This run uses the ASAP7 PDK with modified .lib files. The gates' delay, capacitance and power values were changed, so the results differ from those of the original ASAP7. The other PDK files (.lef, .gds, wire RC) are unchanged.

--- config.mk ---
export PLATFORM = asap7
export DESIGN_NAME = matrix_scan_capture_flat
export DESIGN_NICKNAME = d
export VERILOG_FILES = /design/src/rtl/matrix_pkg.sv /design/src/rtl/matrix_scan_capture_if.sv /design/src/rtl/scan_settle.sv /design/src/rtl/matrix_scan_capture.sv /design/src/flat_wrapper.sv
export SDC_FILE = /design/constraint.sdc
export NUM_CORES = 1
export LEC_CHECK = 0
export ABC_AREA = 1
export BUFFER_PORTS_ARGS = -buffer_cell BUFx2_ASAP7_75t_R
export CELL_PAD_IN_SITES_DETAIL_PLACEMENT = 0
export CELL_PAD_IN_SITES_GLOBAL_PLACEMENT = 1
export CORE_ASPECT_RATIO = 1.1
export CORE_MARGIN = 2
export CORE_UTILIZATION = 32
export CORNER = WC
export CTS_CLUSTER_SIZE = 28
export DETAILED_ROUTE_END_ITERATION = 10
export GPL_ROUTABILITY_DRIVEN = 0
export PLACE_DENSITY = 0.59
export SLEW_MARGIN = 15
export SYNTH_ARGS = -nofsm -noshare
export SYNTH_HDL_FRONTEND = slang
export SYNTH_SLANG_ARGS = --single-unit
export WC_NLDM_LIB_FILES = /design/modified/asap7sc7p5t_AO_RVT_SS_nldm_211120.lib /design/modified/asap7sc7p5t_INVBUF_RVT_SS_nldm_220122.lib /design/modified/asap7sc7p5t_OA_RVT_SS_nldm_211120.lib /design/modified/asap7sc7p5t_SIMPLE_RVT_SS_nldm_211120.lib /design/modified/asap7sc7p5t_SEQ_RVT_SS_nldm_220123.lib
--- constraint.sdc ---
# times in ps, capacitances in fF
create_clock -name clk -period 557 [get_ports clk]
set_input_delay 167.1 -clock clk [delete_from_list [all_inputs] [get_ports clk]]
set_output_delay 167.1 -clock clk [all_outputs]
set_load 2 [all_outputs]
--- src/rtl/matrix_pkg.sv ---
// Shared types for the 8x8 LED matrix driver, its scan capture block and benches.
package matrix_pkg;

  localparam int MATRIX_COLS = 8;
  localparam int MATRIX_ROWS = 8;

  typedef logic [2:0]  col_idx_t;
  typedef logic [7:0]  row_t;
  typedef logic [63:0] frame_t;

  typedef enum logic {
    HUNT  = 1'b0,
    SWEEP = 1'b1
  } state_e;

  typedef struct packed {
    row_t     rows;
    col_idx_t col;
  } scan_sample_t;

  // Returns f with column c (bits 8*c+7 .. 8*c) replaced by r.
  function automatic frame_t put_col(input frame_t f, input col_idx_t c, input row_t r);
    frame_t res;
    res = f;
    res[{c, 3'b000} +: MATRIX_ROWS] = r;
    return res;
  endfunction

endpackage

--- src/rtl/matrix_scan_capture_if.sv ---
// Scan bus from the display driver plus the rebuilt-frame outputs of the capture block.
interface matrix_scan_capture_if;

  logic                  rows_unused_guard;
  logic [7:0]            rows;
  matrix_pkg::col_idx_t  col_sel;
  matrix_pkg::frame_t    frame;
  logic                  frame_valid;
  logic [7:0]            frame_count;
  logic                  sync_err;
  logic                  stale;

  assign rows_unused_guard = 1'b0;

  modport master (
    output rows, col_sel,
    input  frame, frame_valid, frame_count, sync_err, stale
  );

  modport slave (
    input  rows, col_sel,
    output frame, frame_valid, frame_count, sync_err, stale
  );

endinterface

--- src/rtl/scan_settle.sv ---
// Two-flop synchronizer plus settle filter: emits one accept strobe per new stable {rows, col}.
module scan_settle
  import matrix_pkg::*;
#(
    parameter int SETTLE_CYCLES = 2
) (
    input  logic     clk,
    input  logic     resetbutton,
    input  row_t     rows_i,
    input  col_idx_t col_i,
    output row_t     rows_o,
    output col_idx_t col_o,
    output logic     accept_o
);

    localparam int CW = $clog2(SETTLE_CYCLES + 1);
    localparam logic [CW-1:0] CNT_MAX = CW'(SETTLE_CYCLES);

    scan_sample_t sync1_q, sync2_q, prev_q, held_q;
    logic         held_vld_q;
    logic [CW-1:0] cnt_q, cnt_d;
    logic          changed, fire;
    logic          accept_q;

    // NOTE: every combinational output gets a default before any branch so no latch can be inferred.
    always_comb begin
        changed = (sync2_q != prev_q);
        cnt_d   = cnt_q;
        if (changed)                cnt_d = CW'(1);
        else if (cnt_q != CNT_MAX)  cnt_d = cnt_q + CW'(1);
        // A value that bounces away and back (a glitch) must not be taken twice.
        fire = (cnt_d == CNT_MAX) && (changed || (cnt_q != CNT_MAX)) &&
               (!held_vld_q || (sync2_q != held_q));
    end

    // NOTE: sequential state uses non-blocking assignments so every flop samples pre-edge values.
    always_ff @(posedge clk or negedge resetbutton) begin
        if (!resetbutton) begin
            sync1_q    <= '0;
            sync2_q    <= '0;
            prev_q     <= '0;
            held_q     <= '0;
            held_vld_q <= 1'b0;
            cnt_q      <= '0;
            accept_q   <= 1'b0;
        end else begin
            sync1_q  <= '{rows: rows_i, col: col_i};
            sync2_q  <= sync1_q;
            prev_q   <= sync2_q;
            cnt_q    <= cnt_d;
            accept_q <= fire;
            if (fire) begin
                held_q     <= sync2_q;
                held_vld_q <= 1'b1;
            end
        end
    end

    assign rows_o   = held_q.rows;
    assign col_o    = held_q.col;
    assign accept_o = accept_q;

endmodule

--- src/rtl/matrix_scan_capture.sv ---
// Rebuilds 8x8 frames from the multiplexed LED scan bus and flags out-of-order columns.
// Optional watchdog: define MATRIX_CAPTURE_STALE_EN.
module matrix_scan_capture
  import matrix_pkg::*;
#(
    parameter int SETTLE_CYCLES = 2,
    parameter int STALE_LIMIT   = 1024
) (
    input  logic                  clk,
    input  logic                  resetbutton,
    matrix_scan_capture_if.slave  bus
);

    logic     acc;
    row_t     acc_rows;
    col_idx_t acc_col;

    scan_settle #(
        .SETTLE_CYCLES (SETTLE_CYCLES)
    ) u_settle (
        .clk         (clk),
        .resetbutton (resetbutton),
        .rows_i      (bus.rows),
        .col_i       (bus.col_sel),
        .rows_o      (acc_rows),
        .col_o       (acc_col),
        .accept_o    (acc)
    );

    state_e   state_q, state_d;
    col_idx_t expected_q, expected_d;
    frame_t   shadow_q, shadow_d;
    frame_t   frame_q, frame_d;
    logic     frame_valid_q, frame_valid_d;
    logic [7:0] frame_count_q, frame_count_d;
    logic     sync_err_q, sync_err_d;
    logic     stale_trip;
    logic     stale_o;

`ifdef MATRIX_CAPTURE_STALE_EN
    localparam int SW = $clog2(STALE_LIMIT + 1);
    localparam logic [SW-1:0] STALE_MAX = SW'(STALE_LIMIT);

    logic [SW-1:0] stale_cnt_q, stale_cnt_d;
    logic          stale_q;

    always_comb begin
        stale_cnt_d = stale_cnt_q;
        if (acc)                          stale_cnt_d = '0;
        else if (stale_cnt_q != STALE_MAX) stale_cnt_d = stale_cnt_q + SW'(1);
        stale_trip = (stale_cnt_d == STALE_MAX) && (stale_cnt_q != STALE_MAX);
    end

    always_ff @(posedge clk or negedge resetbutton) begin
        if (!resetbutton) begin
            stale_cnt_q <= '0;
            stale_q     <= 1'b0;
        end else begin
            stale_cnt_q <= stale_cnt_d;
            if (acc)             stale_q <= 1'b0;
            else if (stale_trip) stale_q <= 1'b1;
        end
    end

    assign stale_o = stale_q;
`else
    assign stale_trip = 1'b0;
    // Without the watchdog the limit has no meaning; this expression is constant 0.
    assign stale_o    = (STALE_LIMIT < 0);
`endif

    always_comb begin
        state_d       = state_q;
        expected_d    = expected_q;
        shadow_d      = shadow_q;
        frame_d       = frame_q;
        frame_valid_d = 1'b0;
        frame_count_d = frame_count_q;
        sync_err_d    = 1'b0;

        if (acc) begin
            unique case (state_q)
                HUNT: begin
                    if (acc_col == 3'd0) begin
                        shadow_d   = put_col('0, 3'd0, acc_rows);
                        expected_d = 3'd1;
                        state_d    = SWEEP;
                    end
                end
                SWEEP: begin
                    if (acc_col == expected_q) begin
                        if (acc_col == 3'd7) begin
                            frame_d       = put_col(shadow_q, 3'd7, acc_rows);
                            frame_valid_d = 1'b1;
                            frame_count_d = frame_count_q + 8'd1;
                            shadow_d      = '0;
                            state_d       = HUNT;
                        end else begin
                            shadow_d   = put_col(shadow_q, acc_col, acc_rows);
                            expected_d = expected_q + 3'd1;
                        end
                    end else begin
                        sync_err_d = 1'b1;
                        // An early column 0 is treated as the start of a fresh sweep.
                        if (acc_col == 3'd0) begin
                            shadow_d   = put_col('0, 3'd0, acc_rows);
                            expected_d = 3'd1;
                        end else begin
                            shadow_d = '0;
                            state_d  = HUNT;
                        end
                    end
                end
                default: state_d = HUNT;
            endcase
        end else if (stale_trip) begin
            shadow_d = '0;
            state_d  = HUNT;
        end
    end

    // NOTE: the shadow buffer is reset because a reset must discard any partial sweep.
    always_ff @(posedge clk or negedge resetbutton) begin
        if (!resetbutton) begin
            state_q       <= HUNT;
            expected_q    <= '0;
            shadow_q      <= '0;
            frame_q       <= '0;
            frame_valid_q <= 1'b0;
            frame_count_q <= '0;
            sync_err_q    <= 1'b0;
        end else begin
            state_q       <= state_d;
            expected_q    <= expected_d;
            shadow_q      <= shadow_d;
            frame_q       <= frame_d;
            frame_valid_q <= frame_valid_d;
            frame_count_q <= frame_count_d;
            sync_err_q    <= sync_err_d;
        end
    end

    assign bus.frame       = frame_q;
    assign bus.frame_valid = frame_valid_q;
    assign bus.frame_count = frame_count_q;
    assign bus.sync_err    = sync_err_q;
    assign bus.stale       = stale_o;

endmodule

--- src/flat_wrapper.sv ---
// flat-port wrapper written by rule: the top's interface ports become plain ports
module matrix_scan_capture_flat import matrix_pkg::*;
#(
    parameter int SETTLE_CYCLES = 2,
    parameter int STALE_LIMIT   = 1024
)
  (clk, resetbutton, bus_rows, bus_col_sel, bus_frame, bus_frame_valid, bus_frame_count, bus_sync_err, bus_stale);
  matrix_scan_capture_if bus_i ();
  input  logic clk;
  input  logic resetbutton;
  input wire logic [$bits(bus_i.rows)-1:0] bus_rows;
  input wire logic [$bits(bus_i.col_sel)-1:0] bus_col_sel;
  output wire logic [$bits(bus_i.frame)-1:0] bus_frame;
  output wire logic [$bits(bus_i.frame_valid)-1:0] bus_frame_valid;
  output wire logic [$bits(bus_i.frame_count)-1:0] bus_frame_count;
  output wire logic [$bits(bus_i.sync_err)-1:0] bus_sync_err;
  output wire logic [$bits(bus_i.stale)-1:0] bus_stale;
  assign bus_i.rows = bus_rows;
  assign bus_i.col_sel = bus_col_sel;
  assign bus_frame = bus_i.frame;
  assign bus_frame_valid = bus_i.frame_valid;
  assign bus_frame_count = bus_i.frame_count;
  assign bus_sync_err = bus_i.sync_err;
  assign bus_stale = bus_i.stale;
  matrix_scan_capture #(.SETTLE_CYCLES(SETTLE_CYCLES), .STALE_LIMIT(STALE_LIMIT)) u_core (.clk(clk), .resetbutton(resetbutton), .bus(bus_i));
endmodule
--- asap7_excerpts/config.mk ---
# Some lines of asap7/config.mk
# A value set with ?= is a default, which the design's own settings replace.
export DONT_USE_CELLS          = *x1p*_ASAP7* *xp*_ASAP7*
export DONT_USE_CELLS          += SDF* ICG*
export MIN_ROUTING_LAYER       ?= M2
export MIN_CLK_ROUTING_LAYER   ?= M4
export MAX_ROUTING_LAYER       ?= M7
--- asap7_excerpts/tech.lef ---
# Some lines of asap7/lef/asap7_tech_1x_201209.lef
LAYER M1
  TYPE ROUTING ;
  DIRECTION VERTICAL ;
  PITCH 0.036 ;
  WIDTH 0.018 ;
END M1
LAYER M2
  TYPE ROUTING ;
  DIRECTION HORIZONTAL ;
  WIDTH 0.018 ;
  PITCH 0.045 0.036 ;
END M2
LAYER M3
  TYPE ROUTING ;
  DIRECTION VERTICAL ;
  PITCH 0.036 ;
  WIDTH 0.018 ;
END M3
LAYER M4
  TYPE ROUTING ;
  DIRECTION HORIZONTAL ;
  PITCH 0.048 ;
  WIDTH 0.024 ;
END M4
LAYER M5
  TYPE ROUTING ;
  DIRECTION VERTICAL ;
  PITCH 0.048 ;
  WIDTH 0.024 ;
END M5
LAYER M6
  TYPE ROUTING ;
  DIRECTION HORIZONTAL ;
  PITCH 0.064 ;
  WIDTH 0.032 ;
END M6
LAYER M7
  TYPE ROUTING ;
  DIRECTION VERTICAL ;
  PITCH 0.064 ;
  WIDTH 0.032 ;
  TYPE ROUTING ;
  DIRECTION VERTICAL ;
END M7
# Some lines of asap7/lef/asap7sc7p5t_28_R_1x_220121a.lef
SITE asap7sc7p5t
  CLASS CORE ;
  SIZE 0.054 BY 0.270 ;
END asap7sc7p5t
--- asap7_excerpts/setRC.tcl ---
# Some lines of asap7/setRC.tcl
# Resistance in kohm and capacitance in fF, per um of wire. Final timing uses extracted values instead.
set_layer_rc -layer M2 -resistance 4.62311E-02 -capacitance 1.84542E-01
set_layer_rc -layer M3 -resistance 3.63251E-02 -capacitance 1.53955E-01
set_layer_rc -layer M4 -resistance 2.03083E-02 -capacitance 1.89434E-01
set_layer_rc -layer M5 -resistance 1.93005E-02 -capacitance 1.71593E-01
set_layer_rc -layer M6 -resistance 1.18619E-02 -capacitance 1.76146E-01
set_layer_rc -layer M7 -resistance 1.25311E-02 -capacitance 1.47030E-01
set_wire_rc -signal -resistance 3.23151E-02 -capacitance 1.73323E-01
set_wire_rc -clock -resistance 5.13971E-02 -capacitance 1.44549E-01
--- asap7_excerpts/modified/cells.lib ---
/* modified .lib (not the original values) */
/* An excerpt, not the whole library; the values are the modified ones that the flow read. Cells:
   for some kinds of gate, the type with the most instances after synthesis of the first run. Some
   cells of the worst setup path after layout of the first run are included. Some of that path's
   arcs have their delay table, with only the index points near the path's slews and loads. Of an
   arc's conditions, only those that set its delay on the path are kept. Further tables are
   examples, with their first few index points only. All files have the units and conditions of the
   first. Everything else is left out. */
/* /design/modified/asap7sc7p5t_AO_RVT_SS_nldm_211120.lib (modified) */
library (asap7sc7p5t_AO_RVT_SS_nldm_211120) {
  delay_model : table_lookup;
  capacitive_load_unit (1,ff);
  leakage_power_unit : "1pW";
  time_unit : "1ps";
  voltage_unit : "1V";
  nom_voltage : 0.63;
  lu_table_template (delay_template_7x7_x1) {
    variable_1 : input_net_transition;
    variable_2 : total_output_net_capacitance;
  }
  cell (AO21x1_ASAP7_75t_R) {
    area : 0.08748;
    leakage_power () {
      value : 2664.6;
    }
    pin (Y) {
      direction : output;
      function : "(A1 * A2) + (B)";
      timing () {
        related_pin : "A1";
        timing_sense : positive_unate;
        timing_type : combinational;
        cell_rise (delay_template_7x7_x1) {
          index_1 ("5, 10, 20");
          index_2 ("0.72, 1.44");
          values ( \
            "23.7945, 28.8578", \
            "25.0121, 30.0784", \
            "27.3672, 32.4004" \
          );
        }
      }
    }
    pin (A1) {
      direction : input;
      capacitance : 0.612262;
    }
    pin (A2) {
      direction : input;
      capacitance : 0.62862;
    }
    pin (B) {
      direction : input;
      capacitance : 0.629678;
    }
  }
}
/* /design/modified/asap7sc7p5t_INVBUF_RVT_SS_nldm_220122.lib (modified) */
library (asap7sc7p5t_INVBUF_RVT_SS_nldm_211120) {
  lu_table_template (delay_template_7x7_x1) {
    variable_1 : input_net_transition;
    variable_2 : total_output_net_capacitance;
  }
  cell (BUFx2_ASAP7_75t_R) {
    area : 0.0729;
    leakage_power () {
      value : 2583.68;
    }
    pin (Y) {
      direction : output;
      function : "A";
    }
    pin (A) {
      direction : input;
      capacitance : 0.460915;
    }
  }
  cell (BUFx6f_ASAP7_75t_R) {
    area : 0.1458;
    pin (Y) {
      direction : output;
      function : "A";
      timing () {
        related_pin : "A";
        timing_sense : positive_unate;
        timing_type : combinational;
        cell_fall (delay_template_7x7_x1) {
          index_1 ("20, 40, 80");
          index_2 ("5.76, 11.52, 23.04, 46.08");
          values ( \
            "26.7198, 31.4056, 39.7016, 55.5116", \
            "32.4498, 37.1111, 45.3775, 61.1837", \
            "41.072, 46.0114, 54.4684, 70.284" \
          );
        }
      }
    }
    pin (A) {
      direction : input;
      capacitance : 1.01851;
    }
  }
  cell (INVx1_ASAP7_75t_R) {
    area : 0.04374;
    leakage_power () {
      value : 601.084;
    }
    pin (Y) {
      direction : output;
      function : "!A";
      timing () {
        related_pin : "A";
        timing_sense : negative_unate;
        timing_type : combinational;
        cell_rise (delay_template_7x7_x1) {
          index_1 ("5, 10, 20");
          index_2 ("0.72, 1.44, 2.88");
          values ( \
            "13.513, 19.8877, 32.475", \
            "15.9195, 22.3381, 34.9399", \
            "20.6856, 27.2392, 39.8692" \
          );
        }
      }
    }
    pin (A) {
      direction : input;
      capacitance : 0.486163;
    }
  }
}
/* /design/modified/asap7sc7p5t_OA_RVT_SS_nldm_211120.lib (modified) */
library (asap7sc7p5t_OA_RVT_SS_nldm_211120) {
  lu_table_template (delay_template_7x7_x1) {
    variable_1 : input_net_transition;
    variable_2 : total_output_net_capacitance;
  }
  power_lut_template (power_template_7x7_x1) {
    variable_1 : input_transition_time;
    variable_2 : total_output_net_capacitance;
  }
  cell (OAI21x1_ASAP7_75t_R) {
    area : 0.11664;
    leakage_power () {
      value : 2443.79;
    }
    pin (Y) {
      direction : output;
      function : "(!A1 * !A2) + (!B)";
      timing () {
        related_pin : "B";
        timing_sense : negative_unate;
        timing_type : combinational;
        when : "(!A1 * A2)";
        cell_fall (delay_template_7x7_x1) {
          index_1 ("20, 40, 80");
          index_2 ("0.72, 1.44");
          values ( \
            "12.0495, 14.5201", \
            "15.7179, 18.9416", \
            "20.635, 25.1192" \
          );
        }
      }
      internal_power () {
        related_pin : "B";
        when : "(!A1 * A2)";
        rise_power (power_template_7x7_x1) {
          index_1 ("5, 10, 20");
          index_2 ("0.72, 1.44");
          values ( \
            "0.239488, 0.242484", \
            "0.235231, 0.238221", \
            "0.22949, 0.233518" \
          );
        }
      }
    }
    pin (A1) {
      direction : input;
      capacitance : 1.17219;
    }
    pin (A2) {
      direction : input;
      capacitance : 0.996778;
    }
    pin (B) {
      direction : input;
      capacitance : 1.33102;
    }
  }
}
/* /design/modified/asap7sc7p5t_SIMPLE_RVT_SS_nldm_211120.lib (modified) */
library (asap7sc7p5t_SIMPLE_RVT_SS_nldm_211120) {
  lu_table_template (delay_template_7x7_x1) {
    variable_1 : input_net_transition;
    variable_2 : total_output_net_capacitance;
  }
  power_lut_template (power_template_7x7_x1) {
    variable_1 : input_transition_time;
    variable_2 : total_output_net_capacitance;
  }
  cell (AND3x1_ASAP7_75t_R) {
    area : 0.08748;
    leakage_power () {
      value : 2216.47;
    }
    pin (Y) {
      direction : output;
      function : "(A * B * C)";
      timing () {
        related_pin : "A";
        timing_sense : positive_unate;
        timing_type : combinational;
        cell_rise (delay_template_7x7_x1) {
          index_1 ("5, 10, 20");
          index_2 ("0.72, 1.44");
          values ( \
            "31.7157, 37.4853", \
            "32.9129, 38.6485", \
            "35.6571, 41.4095" \
          );
        }
      }
    }
    pin (A) {
      direction : input;
      capacitance : 0.680348;
    }
    pin (B) {
      direction : input;
      capacitance : 0.633805;
    }
    pin (C) {
      direction : input;
      capacitance : 0.632825;
    }
  }
  cell (NAND2x1_ASAP7_75t_R) {
    area : 0.08748;
    leakage_power () {
      value : 1744.03;
    }
    pin (Y) {
      direction : output;
      function : "(!A) + (!B)";
      internal_power () {
        related_pin : "B";
        rise_power (power_template_7x7_x1) {
          index_1 ("5, 10");
          index_2 ("0.72, 1.44, 2.88");
          values ( \
            "0.119222, 0.122951, 0.125664", \
            "0.114326, 0.118995, 0.122229" \
          );
        }
      }
    }
    pin (A) {
      direction : input;
      capacitance : 1.00814;
    }
    pin (B) {
      direction : input;
      capacitance : 1.00764;
    }
  }
  cell (NAND3x2_ASAP7_75t_R) {
    area : 0.2916;
    pin (Y) {
      direction : output;
      function : "(!A) + (!B) + (!C)";
      timing () {
        related_pin : "C";
        timing_sense : negative_unate;
        timing_type : combinational;
        cell_rise (delay_template_7x7_x1) {
          index_1 ("20, 40, 80");
          index_2 ("5.76, 11.52");
          values ( \
            "36.4973, 53.5286", \
            "43.2018, 60.2127", \
            "56.7568, 73.9406" \
          );
        }
      }
    }
    pin (A) {
      direction : input;
      capacitance : 2.68929;
    }
    pin (B) {
      direction : input;
      capacitance : 2.6261;
    }
    pin (C) {
      direction : input;
      capacitance : 2.40483;
    }
  }
  cell (NOR2x1_ASAP7_75t_R) {
    area : 0.08748;
    leakage_power () {
      value : 1406.63;
    }
    pin (Y) {
      direction : output;
      function : "(!A * !B)";
    }
    pin (A) {
      direction : input;
      capacitance : 1.18466;
    }
    pin (B) {
      direction : input;
      capacitance : 1.20412;
    }
  }
  cell (NOR2x2_ASAP7_75t_R) {
    area : 0.1458;
    pin (Y) {
      direction : output;
      function : "(!A * !B)";
      timing () {
        related_pin : "B";
        timing_sense : negative_unate;
        timing_type : combinational;
        cell_fall (delay_template_7x7_x1) {
          index_1 ("40, 80, 160");
          index_2 ("1.44, 2.88");
          values ( \
            "20.764, 25.9905", \
            "28.0662, 35.3628", \
            "38.5984, 48.7032" \
          );
        }
      }
    }
    pin (A) {
      direction : input;
      capacitance : 2.28076;
    }
    pin (B) {
      direction : input;
      capacitance : 2.4283;
    }
  }
  cell (OR3x1_ASAP7_75t_R) {
    area : 0.08748;
    leakage_power () {
      value : 1826.64;
    }
    pin (Y) {
      direction : output;
      function : "(A) + (B) + (C)";
      timing () {
        related_pin : "A";
        timing_sense : positive_unate;
        timing_type : combinational;
        cell_rise (delay_template_7x7_x1) {
          index_1 ("5, 10");
          index_2 ("0.72, 1.44");
          values ( \
            "20.2133, 25.3341", \
            "22.0458, 27.1917" \
          );
        }
      }
    }
    pin (A) {
      direction : input;
      capacitance : 0.587622;
    }
    pin (B) {
      direction : input;
      capacitance : 0.546666;
    }
    pin (C) {
      direction : input;
      capacitance : 0.547224;
    }
  }
  cell (TIEHIx1_ASAP7_75t_R) {
    area : 0.04374;
    leakage_power () {
      value : 1.8282;
    }
    pin (H) {
      direction : output;
      function : "1";
    }
  }
  cell (XNOR2x1_ASAP7_75t_R) {
    area : 0.17496;
    pin (Y) {
      direction : output;
      function : "(A * B) + (!A * !B)";
      timing () {
        related_pin : "B";
        timing_sense : positive_unate;
        timing_type : combinational;
        when : "A";
        cell_fall (delay_template_7x7_x1) {
          index_1 ("40, 80");
          index_2 ("0.72, 1.44, 2.88");
          values ( \
            "35.792, 39.3311, 45.8112", \
            "44.801, 48.4298, 55.088" \
          );
        }
      }
    }
    pin (A) {
      direction : input;
      capacitance : 1.64386;
    }
    pin (B) {
      direction : input;
      capacitance : 1.65427;
    }
  }
  cell (XOR2x2_ASAP7_75t_R) {
    area : 0.16038;
    leakage_power () {
      value : 3884.01;
    }
    pin (Y) {
      direction : output;
      function : "(A * !B) + (!A * B)";
    }
    pin (A) {
      direction : input;
      capacitance : 0.999761;
    }
    pin (B) {
      direction : input;
      capacitance : 1.06336;
    }
  }
}
/* /design/modified/asap7sc7p5t_SEQ_RVT_SS_nldm_220123.lib (modified) */
library (asap7sc7p5t_SEQ_RVT_SS_nldm_220123) {
  lu_table_template (delay_template_7x7) {
    variable_1 : input_net_transition;
    variable_2 : total_output_net_capacitance;
  }
  power_lut_template (passive_power_template_7x1) {
    variable_1 : input_transition_time;
  }
  cell (DFFASRHQNx1_ASAP7_75t_R) {
    area : 0.37908;
    leakage_power () {
      value : 5125.62;
    }
    pin (QN) {
      direction : output;
      function : "IQN";
      timing () {
        related_pin : "CLK";
        timing_sense : non_unate;
        timing_type : rising_edge;
        cell_fall (delay_template_7x7) {
          index_1 ("10, 20, 40");
          index_2 ("5.76, 11.52");
          values ( \
            "99.7659, 125.601", \
            "102.683, 128.501", \
            "108.134, 133.98" \
          );
        }
      }
    }
    pin (CLK) {
      direction : input;
      capacitance : 0.416623;
      internal_power () {
        when : "(!D * !RESETN * !SETN * !QN)";
        rise_power (passive_power_template_7x1) {
          index_1 ("5, 10");
          values ( \
            "0.186796, 0.185412" \
          );
        }
      }
    }
    pin (D) {
      direction : input;
      capacitance : 0.506699;
    }
    pin (RESETN) {
      direction : input;
      capacitance : 0.675864;
    }
    pin (SETN) {
      direction : input;
      capacitance : 0.985354;
    }
    ff (IQN,IQNN) {
      clear : "!SETN";
      clocked_on : "CLK";
      next_state : "!D";
      preset : "!RESETN";
    }
  }
}
(results with the modified .lib)
### The excerpt's cells in the synthesized netlist of the first run

Instances and area
* DFFASRHQNx1: number 182, total area 68.993 um^2
* INVx1: number 175, total area 7.654 um^2
* OAI21x1: number 130, total area 15.163 um^2
* NAND2x1: number 113, total area 9.885 um^2
* BUFx2: number 33, total area 2.406 um^2
* NOR2x1: number 26, total area 2.274 um^2
* XOR2x2: number 17, total area 2.726 um^2
* OR3x1: number 17, total area 1.487 um^2
* AO21x1: number 12, total area 1.050 um^2
* AND3x1: number 5, total area 0.437 um^2
* XNOR2x1: number 3, total area 0.525 um^2
* NOR2x2: number 2, total area 0.292 um^2
* NAND3x2: number 1, total area 0.292 um^2
* TIEHIx1: number 1, total area 0.044 um^2
* other types (16): number 98, total area 12.932 um^2
* total: number 815, total area 126.161 um^2

### Slew, load and delay along the final worst setup path of the first run

Extracted parasitics: loads include the wires, and delays are computed at the effective capacitance, not at the whole load.

* path type: register -> register
* launch clock arrival: 100.1 ps

Arc by arc
* DFFASRHQNx1: arc CLK -> QN, edge in and out rise -> fall, wire delay to the input 0.0 ps, slew at the input 19.3 ps, fanout 5, output load 6.56 fF, cell delay 105.7 ps, output arrival 205.8 ps
* XNOR2x1: arc B -> Y, edge in and out fall -> fall, wire delay to the input 0.8 ps, slew at the input 76.9 ps, fanout 1, output load 2.37 fF, cell delay 51.9 ps, output arrival 258.4 ps
* NAND3x2: arc C -> Y, edge in and out fall -> rise, wire delay to the input 0.2 ps, slew at the input 40.7 ps, fanout 5, output load 6.63 fF, cell delay 45.7 ps, output arrival 304.3 ps
* NOR2x2: arc B -> Y, edge in and out rise -> fall, wire delay to the input 1.0 ps, slew at the input 62.4 ps, fanout 2, output load 2.78 fF, cell delay 30.7 ps, output arrival 336.0 ps
* NAND2x2: arc B -> Y, edge in and out fall -> rise, wire delay to the input 0.2 ps, slew at the input 33.6 ps, fanout 9, output load 11.86 fF, cell delay 50.2 ps, output arrival 386.4 ps
* NOR2x2: arc B -> Y, edge in and out rise -> fall, wire delay to the input 0.7 ps, slew at the input 88.4 ps, fanout 2, output load 2.16 fF, cell delay 32.9 ps, output arrival 420.0 ps
* BUFx6f: arc A -> Y, edge in and out fall -> fall, wire delay to the input 0.1 ps, slew at the input 32.6 ps, fanout 18, output load 21.30 fF, cell delay 36.3 ps, output arrival 456.5 ps
* BUFx6f: arc A -> Y, edge in and out fall -> fall, wire delay to the input 10.7 ps, slew at the input 52.2 ps, fanout 29, output load 31.89 fF, cell delay 47.9 ps, output arrival 515.1 ps
* NAND2x1: arc B -> Y, edge in and out fall -> rise, wire delay to the input 12.6 ps, slew at the input 68.6 ps, fanout 1, output load 1.35 fF, cell delay 31.9 ps, output arrival 559.6 ps
* OAI21x1: arc B -> Y, edge in and out rise -> fall, wire delay to the input 0.1 ps, slew at the input 35.7 ps, fanout 1, output load 0.55 fF, cell delay 14.2 ps, output arrival 573.9 ps

* arrival time: 573.9 ps
* required time: 647.1 ps
* path slack: 73.2 ps

(results with the modified .lib)
==> key figures, run 1 <==
Timing
  – Final Cycle Share: 86.9%
  – Final setup viols: 0
  – Worst slew margin: 33.8%
  – Fin crit period: 484 ps
  – Fin worst setup slack: 73.2 ps
  – Max Fclk: 2.07 GHz
  – Final count of hold timing violations: 0
  – Final clock skew: 8.06 ps
  – Fin. max-slew vios: 0
  – Setup TNS: 0 ps
  – Unrepaired setup endpoints after global routing: false
  – Least-Margin Pin Slew: 212 ps

Yosys
  – Synthesized flop and latch total: 182
  – Async set-reset flop share out of synthesis: 100%
  – Number of synthesis warnings: 1
  – Cells after Synth: 815
  – Top_reg_cell synth: DFFASRHQNx1
  – Synth Area per Inst: 0.155 sq um
  – Unique masters post-synth: 30
  – Sequential cell area fraction in the yosys report: 54.7%
  – Mapped Area: 126 sq um

Clocking
  – Max Root-Sink Buffers: 2
  – CTS buffer count: 17
  – Root buffer cell: BUFx4
  – H-tree Lvls: 4
  – CTS Hold Bufs: 0
  – Clk sinks: 182
  – Post-cts sizing count: 0
  – Post-CTS Setup Bufs: 0
  – CTS clk-pin slew, worst paths: 20 ps
  – Clock Latency Late Sink: 102 ps
  – TritonCTS clock tree: built

Floorplanning
  – Die height: 24.8 um
  – Initial Utilization: 32.6%
  – # rows: 76
  – Die ar.: 569 sq um
  – IO Pins: 88
  – Die extent in x: 22.9 um
  – Core Region: 387 sq um

Route
  – Initial drt markers: 258
  – Post-route ant nets: 0
  – First-pass detailed-route iteration total: 3
  – Final wirelength: 2440 um
  – Via Count: 7442
  – WL/cell: 1.95 um
  – Vias/cell: 5.96
  – Residual DRC: 0

Global route
  – First-pass GRT wire length: 3870 um
  – M4 Use GR: 1.92%
  – GRT Overall Usage: 5.36%
  – GR Layer Usage M2: 12.4%
  – Pin count of the biggest net entering global routing: 96
  – GR Util M3: 10.4%
  – Grt total ovfl: 0
  – Busiest layer in global routing: M2
  – Vias in the first global route: 6988

Worst hold path
  – Min-Delay Path Class: reg -> reg

Placement
  – Post-DP HPWL: 1820 um
  – DP Area: 144 sq um
  – Port bufs: 86
  – Setup WS pre-CTS: 86.3 ps

Critical path
  – Critical Path, Cell by Cell: XNOR2x1 -> NAND3x2 -> NOR2x2 -> NAND2x2 -> NOR2x2 -> BUFx6f -> BUFx6f -> NAND2x1 -> OAI21x1
  – Crit path max-delay family: simple AND/OR/NAND/NOR gates
  – WP data required: 647 ps
  – WP buf/inv: 2
  – Crit path kind: reg -> reg
  – Worst path slowest cell: DFFASRHQNx1
  – Worst EP arrival: 574 ps
  – Crit-path max FO: 29
  – CP Capture Type: flop
  – Crit path largest cell delay: 106 ps
  – Worst setup SP type: flop

Finish
  – Design area: 151 sq um
  – Area grow syn2layout: 19.9%
  – Fraction of layout cells with a size suffix above 1: 18.2%
  – Fin nets: 1096
  – Ant diodes: 0

Run status
  – Outcome: finished clean

Run
  – Max-cap viol count: 0

Power and ir drop
  – PD cells: 2760 nW/um^2
  – Peak VDD IR: 0.00128 V
  – Pwr Total: 418 uW
  – P_leak: 2.11 uW
-- sequential cells by signal, summed over array words and instances (netlist names), 2 cells and up --
| signal | cells |
|---|---|
| u_core.u_settle.rows_o | 8 |
| u_core.shadow_q | 56 |
| u_core.u_settle.cnt_q | 2 |
| u_core.u_settle.sync1_q | 11 |
| u_core.expected_q | 3 |
| u_core.u_settle.sync2_q | 11 |
| u_core.u_settle.prev_q | 11 |
| u_core.u_settle.col_o | 3 |
| u_core.bus.frame | 64 |
| u_core.bus.frame_count | 8 |
-- per-stage QoR --
step	instances	hold slack, ps	util, %
after floorplan	996	58.2	-
after global placement	1214	58.6	37.2
after detailed placement	1214	58.8	37.2
after CTS	1246	55.3	38.9
after global routing	1248	42.7	39.1
final	1248	52.8	39.1
-- power by group --
part	internal, uW	switching (uW)
Combinational	7.66	24.0
Sequential	160	3.83
Clock	111	109
-- worst register-to-register path, stage delays in order (launching register included) --
cell,delay [ps]
DFFASRHQNx1,106
XNOR2x1,53
NAND3x2,46
NOR2x2,32
NAND2x2,50
NOR2x2,34
BUFx6f,36
BUFx6f,59
NAND2x1,45
OAI21x1,14
-- synthesized netlist by cell type, types with 2 or more instances --
library cell | number | area (sq um)
XNOR2x2 | 13 | 2.08
INVx2 | 3 | 0.175
AND2x2 | 2 | 0.175
AOI21x1 | 2 | 0.233
OR3x1 | 17 | 1.49
NOR2x1 | 26 | 2.27
NOR2x2 | 2 | 0.292
BUFx3 | 9 | 0.787
NAND3x1 | 13 | 2.08
INVx1 | 175 | 7.65
BUFx4f | 3 | 0.350
OR4x1 | 2 | 0.204
OR5x1 | 2 | 0.233
OAI21x1 | 130 | 15.2
AO21x1 | 12 | 1.05
NAND2x1 | 113 | 9.89
XOR2x2 | 17 | 2.73
XNOR2x1 | 3 | 0.525
NAND2x2 | 4 | 0.583
OA211x2 | 8 | 0.933
BUFx2 | 33 | 2.41
DFFASRHQNx1 | 182 | 69.0
OAI22x1 | 30 | 4.37
OA21x2 | 4 | 0.408
AND3x1 | 5 | 0.437
-- final timing paths --
kind	to	startpoint	slack [ps]	depth (start not counted)
worst max-delay path	u_core.bus.frame[40]$_DFFE_PN0P_	u_core.expected_q[0]$_DFFE_PN0P_	73	9
worst min-delay path	u_core.u_settle.sync2_q[3]$_DFF_PN0_	u_core.u_settle.sync1_q[3]$_DFF_PN0_	53	1
worst max register to register	u_core.bus.frame[40]$_DFFE_PN0P_	u_core.expected_q[0]$_DFFE_PN0P_	73	9
worst min register to register	u_core.u_settle.sync2_q[3]$_DFF_PN0_	u_core.u_settle.sync1_q[3]$_DFF_PN0_	53	1
max in group asynchronous	u_core.shadow_q[38]$_DFFE_PN0P_	resetbutton	300	4
min in group asynchronous	u_core.u_settle.sync1_q[5]$_DFF_PN0_	resetbutton	54	1
-- area by class of cell --
class | count | area (sq um)
flip-flops and latches | 182 | 69.0
tie cells | 183 | 8.00
clock buffers | 25 | 5.54
repair buffers | 113 | 9.75
well taps | 152 | 4.43
fillers | 1982 | 235
multi-input cells | 408 | 45.7
clock inverters | 7 | 1.04
inverters | 178 | 7.83
-- cells in the final DEF (no fill, tap or decap), types with 3 or more instances in the layout --
master       Yosys  routed
OR3x1           17      17
NAND2x1        113     113
XOR2x2          17      17
NAND3x1         13      13
XNOR2x1          3       3
OA21x2           4       4
XNOR2x2         13      13
DFFASRHQNx1    182     182
NAND2x2          4       4
OA211x2          8       8
AND3x1           5       5
INVx2            3       3
BUFx4f           3       3
BUFx3            9      19
TIEHIx1          1     182
INVx3            0       3
BUFx10           0      16
OAI22x1         30      30
BUFx6f           0       7
INVx1          175     175
NOR2x1          26      26
OAI21x1        130     130
AO21x1          12      12
BUFx24           0       6
BUFx2           33      86
-- layer usage --
metal | vias to the layer above | wire length, um
M7 | - | 0
M2 | 4283 | 1050
M4 | 62 | 141
M6 | 0 | 0
M5 | 0 | 67
M3 | 245 | 1180
M1 | 2852 | -
-- logic make-up (layout without fill, tap and decap cells) --
logic type      Yosys count  after routing  synth area share [%]
simple gates            189            189                  14.4
compound gates          186            186                  17.6
xor+xnor                 33             33                  4.23
other cells               2            183                0.0693
buf+inv                 223            323                  9.01
flops                   182            182                  54.7
No activity file was read; power rests on OpenSTA's default activity.
==> inputs of run 2 (changes only) <==
Settings changed: PLACE_DENSITY 0.59 to default, PLACE_DENSITY_LB_ADDON from default to 0.1.
(results with the modified .lib)
==> key figures, run 2 (synthesis results as in run 1) <==
Run status
  – Outcome: finished clean

Clocking
  – CTS buffer count: 17
  – Post-cts sizing count: 0
  – Clk sinks: 182
  – Max Root-Sink Buffers: 2
  – CTS clk-pin slew, worst paths: 21 ps
  – Clock Latency Late Sink: 102 ps
  – Post-CTS Setup Bufs: 0
  – Root buffer cell: BUFx4
  – CTS Hold Bufs: 0
  – H-tree Lvls: 4
  – TritonCTS clock tree: built

Timing
  – Fin crit period: 517 ps
  – Fin. max-slew vios: 0
  – Worst slew margin: 33.7%
  – Final count of hold timing violations: 0
  – Setup TNS: 0 ps
  – Unrepaired setup endpoints after global routing: false
  – Final clock skew: 7.20 ps
  – Max Fclk: 1.94 GHz
  – Fin worst setup slack: 40.4 ps
  – Least-Margin Pin Slew: 212 ps
  – Final Cycle Share: 92.7%
  – Final setup viols: 0

Floorplanning
  – IO Pins: 88
  – # rows: 76
  – Die ar.: 569 sq um
  – Die extent in x: 22.9 um
  – Initial Utilization: 32.6%
  – Core Region: 387 sq um
  – Die height: 24.8 um

Route
  – Final wirelength: 2480 um
  – WL/cell: 1.99 um
  – Residual DRC: 0
  – Via Count: 7431
  – First-pass detailed-route iteration total: 3
  – Post-route ant nets: 0
  – Initial drt markers: 114
  – Vias/cell: 5.96

Global route
  – GRT Overall Usage: 5.50%
  – First-pass GRT wire length: 3940 um
  – Grt total ovfl: 0
  – Vias in the first global route: 6925
  – Pin count of the biggest net entering global routing: 68
  – GR Layer Usage M2: 12.8%
  – GR Util M3: 10.6%
  – M4 Use GR: 1.91%
  – Busiest layer in global routing: M2

Power and ir drop
  – PD cells: 2700 nW/um^2
  – Internal power: 270 uW
  – P_leak: 2.06 uW
  – Peak VDD IR: 0.00112 V
  – Gate power share: 7.9%
  – Net Sw Frac: 32.7%
  – Pwr Total: 405 uW
  – Clock share of power: 51.4%
  – Sequential power share: 40.7%
  – Switching Power: 132 uW

Finish
  – Max reg flops: 64
  – Fin nets: 1095
  – Commonest non-fill, non-tap cells in the layout: DFFASRHQNx1 (182), TIEHIx1 (182), INVx1 (175)
  – Ant diodes: 0
  – Area grow syn2layout: 18.6%
  – Fraction of layout cells with a size suffix above 1: 18.1%
  – Final Util: 38.7%

Critical path
  – Worst EP arrival: 606 ps
  – CP Capture Type: flop
  – Worst setup SP type: flop
  – WP data required: 646 ps
  – Crit path kind: reg -> reg
  – Crit-path max FO: 31

Placement
  – Port bufs: 86
  – Setup WS pre-CTS: 46.0 ps
  – Post-DP HPWL: 1830 um

Worst hold path
  – Min-Delay Path Class: reg -> reg

Run
  – Max-cap viol count: 0
[run 2: layout make-up]
type / count / area [sq um]
multi-input combinational: 408 / 45.7
inverter: 178 / 7.83
sequential: 182 / 69.0
clock inverter: 5 / 0.394
clock buffer: 27 / 5.32
tie: 183 / 8.00
tap: 152 / 4.43
timing repair buffer: 112 / 8.91
fill: 2031 / 237
[run 2: per-layer routing]
layer	share of wire [%]	wire length, um
M7	0	0
M6	0	0
M5	2.7	66
M4	6.6	164
M3	48	1190
M2	43	1060
[run 2: worst max-delay path, cell delays in order, from the launching register on]
cell	delay (ps)
DFFASRHQNx1	116
XNOR2x1	56
NAND3x2	45
NOR2x2	30
NAND2x2	52
NOR2x2	48
BUFx6f	52
INVx2	74
OAI21x1	19
[run 2: per-stage QoR]
| stage | hold WS [ps] | cell area [sq um] | cells |
|---|---|---|---|
| after floorplan | 58.2 | 134 | 996 |
| after global placement | 58.3 | 144 | 1215 |
| after detailed placement | 58.8 | 144 | 1215 |
| after CTS | 53.4 | 150 | 1247 |
| after global routing | 54.7 | 150 | 1247 |
| final | 52.3 | 150 | 1247 |
[run 2: final timing paths]
check                                                           from                                     to  slack (ps)  depth (start not counted)
worst max-delay path            u_core.u_settle.col_o[2]$_DFFE_PN0P_  u_core.bus.frame_count[6]$_DFFE_PN0P_          40                          8
worst min-delay path            u_core.u_settle.sync1_q[9]$_DFF_PN0_   u_core.u_settle.sync2_q[9]$_DFF_PN0_          52                          1
worst max register to register  u_core.u_settle.col_o[2]$_DFFE_PN0P_  u_core.bus.frame_count[6]$_DFFE_PN0P_          40                          8
worst min register to register  u_core.u_settle.sync1_q[9]$_DFF_PN0_   u_core.u_settle.sync2_q[9]$_DFF_PN0_          52                          1
max in group asynchronous                                resetbutton        u_core.shadow_q[43]$_DFFE_PN0P_         330                          2
min in group asynchronous                                resetbutton        u_core.shadow_q[19]$_DFFE_PN0P_          76                          1
[run 2: power groups by stage]
stage / registers, uW / clock network (uW) / logic [uW]
finish: 165 / 208 / 31.9
global route: 165 / 224 / 34.7
CTS: 165 / 215 / 32.2
detailed placement: 168 / 0 / 32.2
global placement: 168 / 0 / 32.2
floorplan: 166 / 0 / 24.3
==> inputs of run 3 (changes only) <==
Settings changed: PLACE_DENSITY from default to 0.66, PLACE_DENSITY_LB_ADDON 0.1 to default.
(results with the modified .lib)
==> key figures, run 3 (synthesis results as in run 1) <==
Timing
  – Fin. max-slew vios: 0
  – Setup TNS: 0 ps
  – Worst slew margin: 34.2%
  – Final clock skew: 8.62 ps
  – Unrepaired setup endpoints after global routing: false
  – Least-Margin Pin Slew: 210 ps
  – Max Fclk: 2.08 GHz
  – Final Cycle Share: 86.3%
  – Final count of hold timing violations: 0
  – Fin crit period: 481 ps
  – Final setup viols: 0

Clocking
  – H-tree Lvls: 4
  – Root buffer cell: BUFx4
  – TritonCTS clock tree: built
  – Max Root-Sink Buffers: 2
  – Post-cts sizing count: 0
  – CTS buffer count: 17
  – CTS Hold Bufs: 0
  – Clock Latency Late Sink: 103 ps
  – Clk sinks: 182
  – Post-CTS Setup Bufs: 0
  – CTS clk-pin slew, worst paths: 20 ps

Floorplanning
  – Die height: 24.8 um
  – Die ar.: 569 sq um
  – IO Pins: 88
  – Initial Utilization: 32.6%
  – # rows: 76
  – Core Region: 387 sq um
  – Die extent in x: 22.9 um

Critical path
  – WP data required: 629 ps
  – CP Capture Type: flop
  – Worst EP arrival: 552 ps
  – Crit-path max FO: 9
  – WP buf/inv: 2
  – Worst setup SP type: flop
  – Crit path max-delay family: simple AND/OR/NAND/NOR gates
  – Crit path largest cell delay: 115 ps
  – Critical Path, Cell by Cell: XNOR2x1 -> NAND3x2 -> INVx1 -> NAND2x2 -> OAI21x1 -> INVx2 -> NAND2x2 -> OAI21x1
  – Worst path slowest cell: DFFASRHQNx1
  – Crit path kind: reg -> reg

Finish
  – Area grow syn2layout: 19.2%
  – Design area: 150 sq um
  – Fillers: 1948
  – Ant diodes: 0
  – Final Util: 38.9%
  – Fin nets: 1095
  – Commonest non-fill, non-tap cells in the layout: DFFASRHQNx1 (182), TIEHIx1 (182), INVx1 (175)
  – Max reg flops: 64
  – Fraction of layout cells with a size suffix above 1: 18.1%
  – Final Instance Count excl. Fillers: 1247

Route
  – M4 Routed Length: 149 um
  – Via Count: 7319
  – WL/cell: 1.88 um
  – Final wirelength: 2350 um
  – M3 wire length: 1130 um
  – Routed M2 length: 1010 um
  – Vias/cell: 5.87
  – Residual DRC: 0
  – Initial drt markers: 123
  – Post-route ant nets: 0
  – First-pass detailed-route iteration total: 4

Run
  – Max-cap viol count: 0

Power and ir drop
  – PD cells: 2750 nW/um^2
  – P_leak: 2.08 uW
  – Peak VDD IR: 0.00133 V

Placement
  – Port bufs: 86
  – Cell Count Post-Placement: 1215
  – DP Area: 144 sq um
  – Post-DP HPWL: 1800 um

Global route
  – Pin count of the biggest net entering global routing: 51
  – GRT Overall Usage: 5.18%
  – First-pass GRT wire length: 3780 um
  – Grt total ovfl: 0
  – Vias in the first global route: 6820

Run status
  – Outcome: finished clean

Worst hold path
  – Min-Delay Path Class: reg -> reg
-- run 3: cell types whose count changed in the layout (fill, tap and decap cells not counted) --
cell / previous run / this run
BUFx4f: 3 / 0
CKINVDCx5p33: 0 / 2
INVx3: 3 / 5
INVx4: 2 / 0
BUFx2: 89 / 88
BUFx24: 3 / 4
INVx6: 0 / 1
-- run 3: metal layers --
layer  up-vias  GRT usage [%]  share of wire, %
M3         255           10.1                48
M1        2849              -                 -
M7           -              0                 0
M6           0              0                 0
M2        4158           12.0                43
M4          57           1.96               6.3
M5           0           1.37               2.7
-- run 3: final cells by class --
class	count	area, sq um	area share (%)
sequential	182	69.0	45.9
multi-input combinational	408	45.7	30.4
timing repair buffer	112	8.91	5.93
tie	183	8.00	5.32
inverter	178	7.83	5.21
clock buffer	24	5.34	3.55
tap	152	4.43	2.95
clock inverter	8	1.12	0.747
-- run 3: per-stage QoR --
step / setup slack (ps) / hold slack [ps] / power (uW)
final: 76.3 / 53.4 / 414
after global routing: 60.5 / 57.5 / 430
after CTS: 78.7 / 54.6 / 419
after detailed placement: 81.9 / 59.4 / 200
after global placement: 86.9 / 58.3 / 200
after floorplan: 126 / 58.2 / 191
-- run 3: power breakdown --
group          leakage (uW)  switching (uW)  total (uW)  internal, uW
combinational          1.47            23.6        31.8          6.69
clock                 0.163             108         218           109
sequential            0.449            3.95         165           160
total                  2.08             136         414           276
-- run 3: final timing paths --
check | from | end | slack, ps | cells past startpoint
max | u_core.u_settle.col_o[0]$_DFFE_PN0P_ | u_core.shadow_q[48]$_DFFE_PN0P_ | 76 | 8
min | u_core.u_settle.sync1_q[4]$_DFF_PN0_ | u_core.u_settle.sync2_q[4]$_DFF_PN0_ | 53 | 1
max reg2reg | u_core.u_settle.col_o[0]$_DFFE_PN0P_ | u_core.shadow_q[48]$_DFFE_PN0P_ | 76 | 8
min reg2reg | u_core.u_settle.sync1_q[4]$_DFF_PN0_ | u_core.u_settle.sync2_q[4]$_DFF_PN0_ | 53 | 1
max in group asynchronous | resetbutton | u_core.shadow_q[34]$_DFFE_PN0P_ | 355 | 2
min in group asynchronous | resetbutton | u_core.bus.frame[18]$_DFFE_PN0P_ | 71 | 1
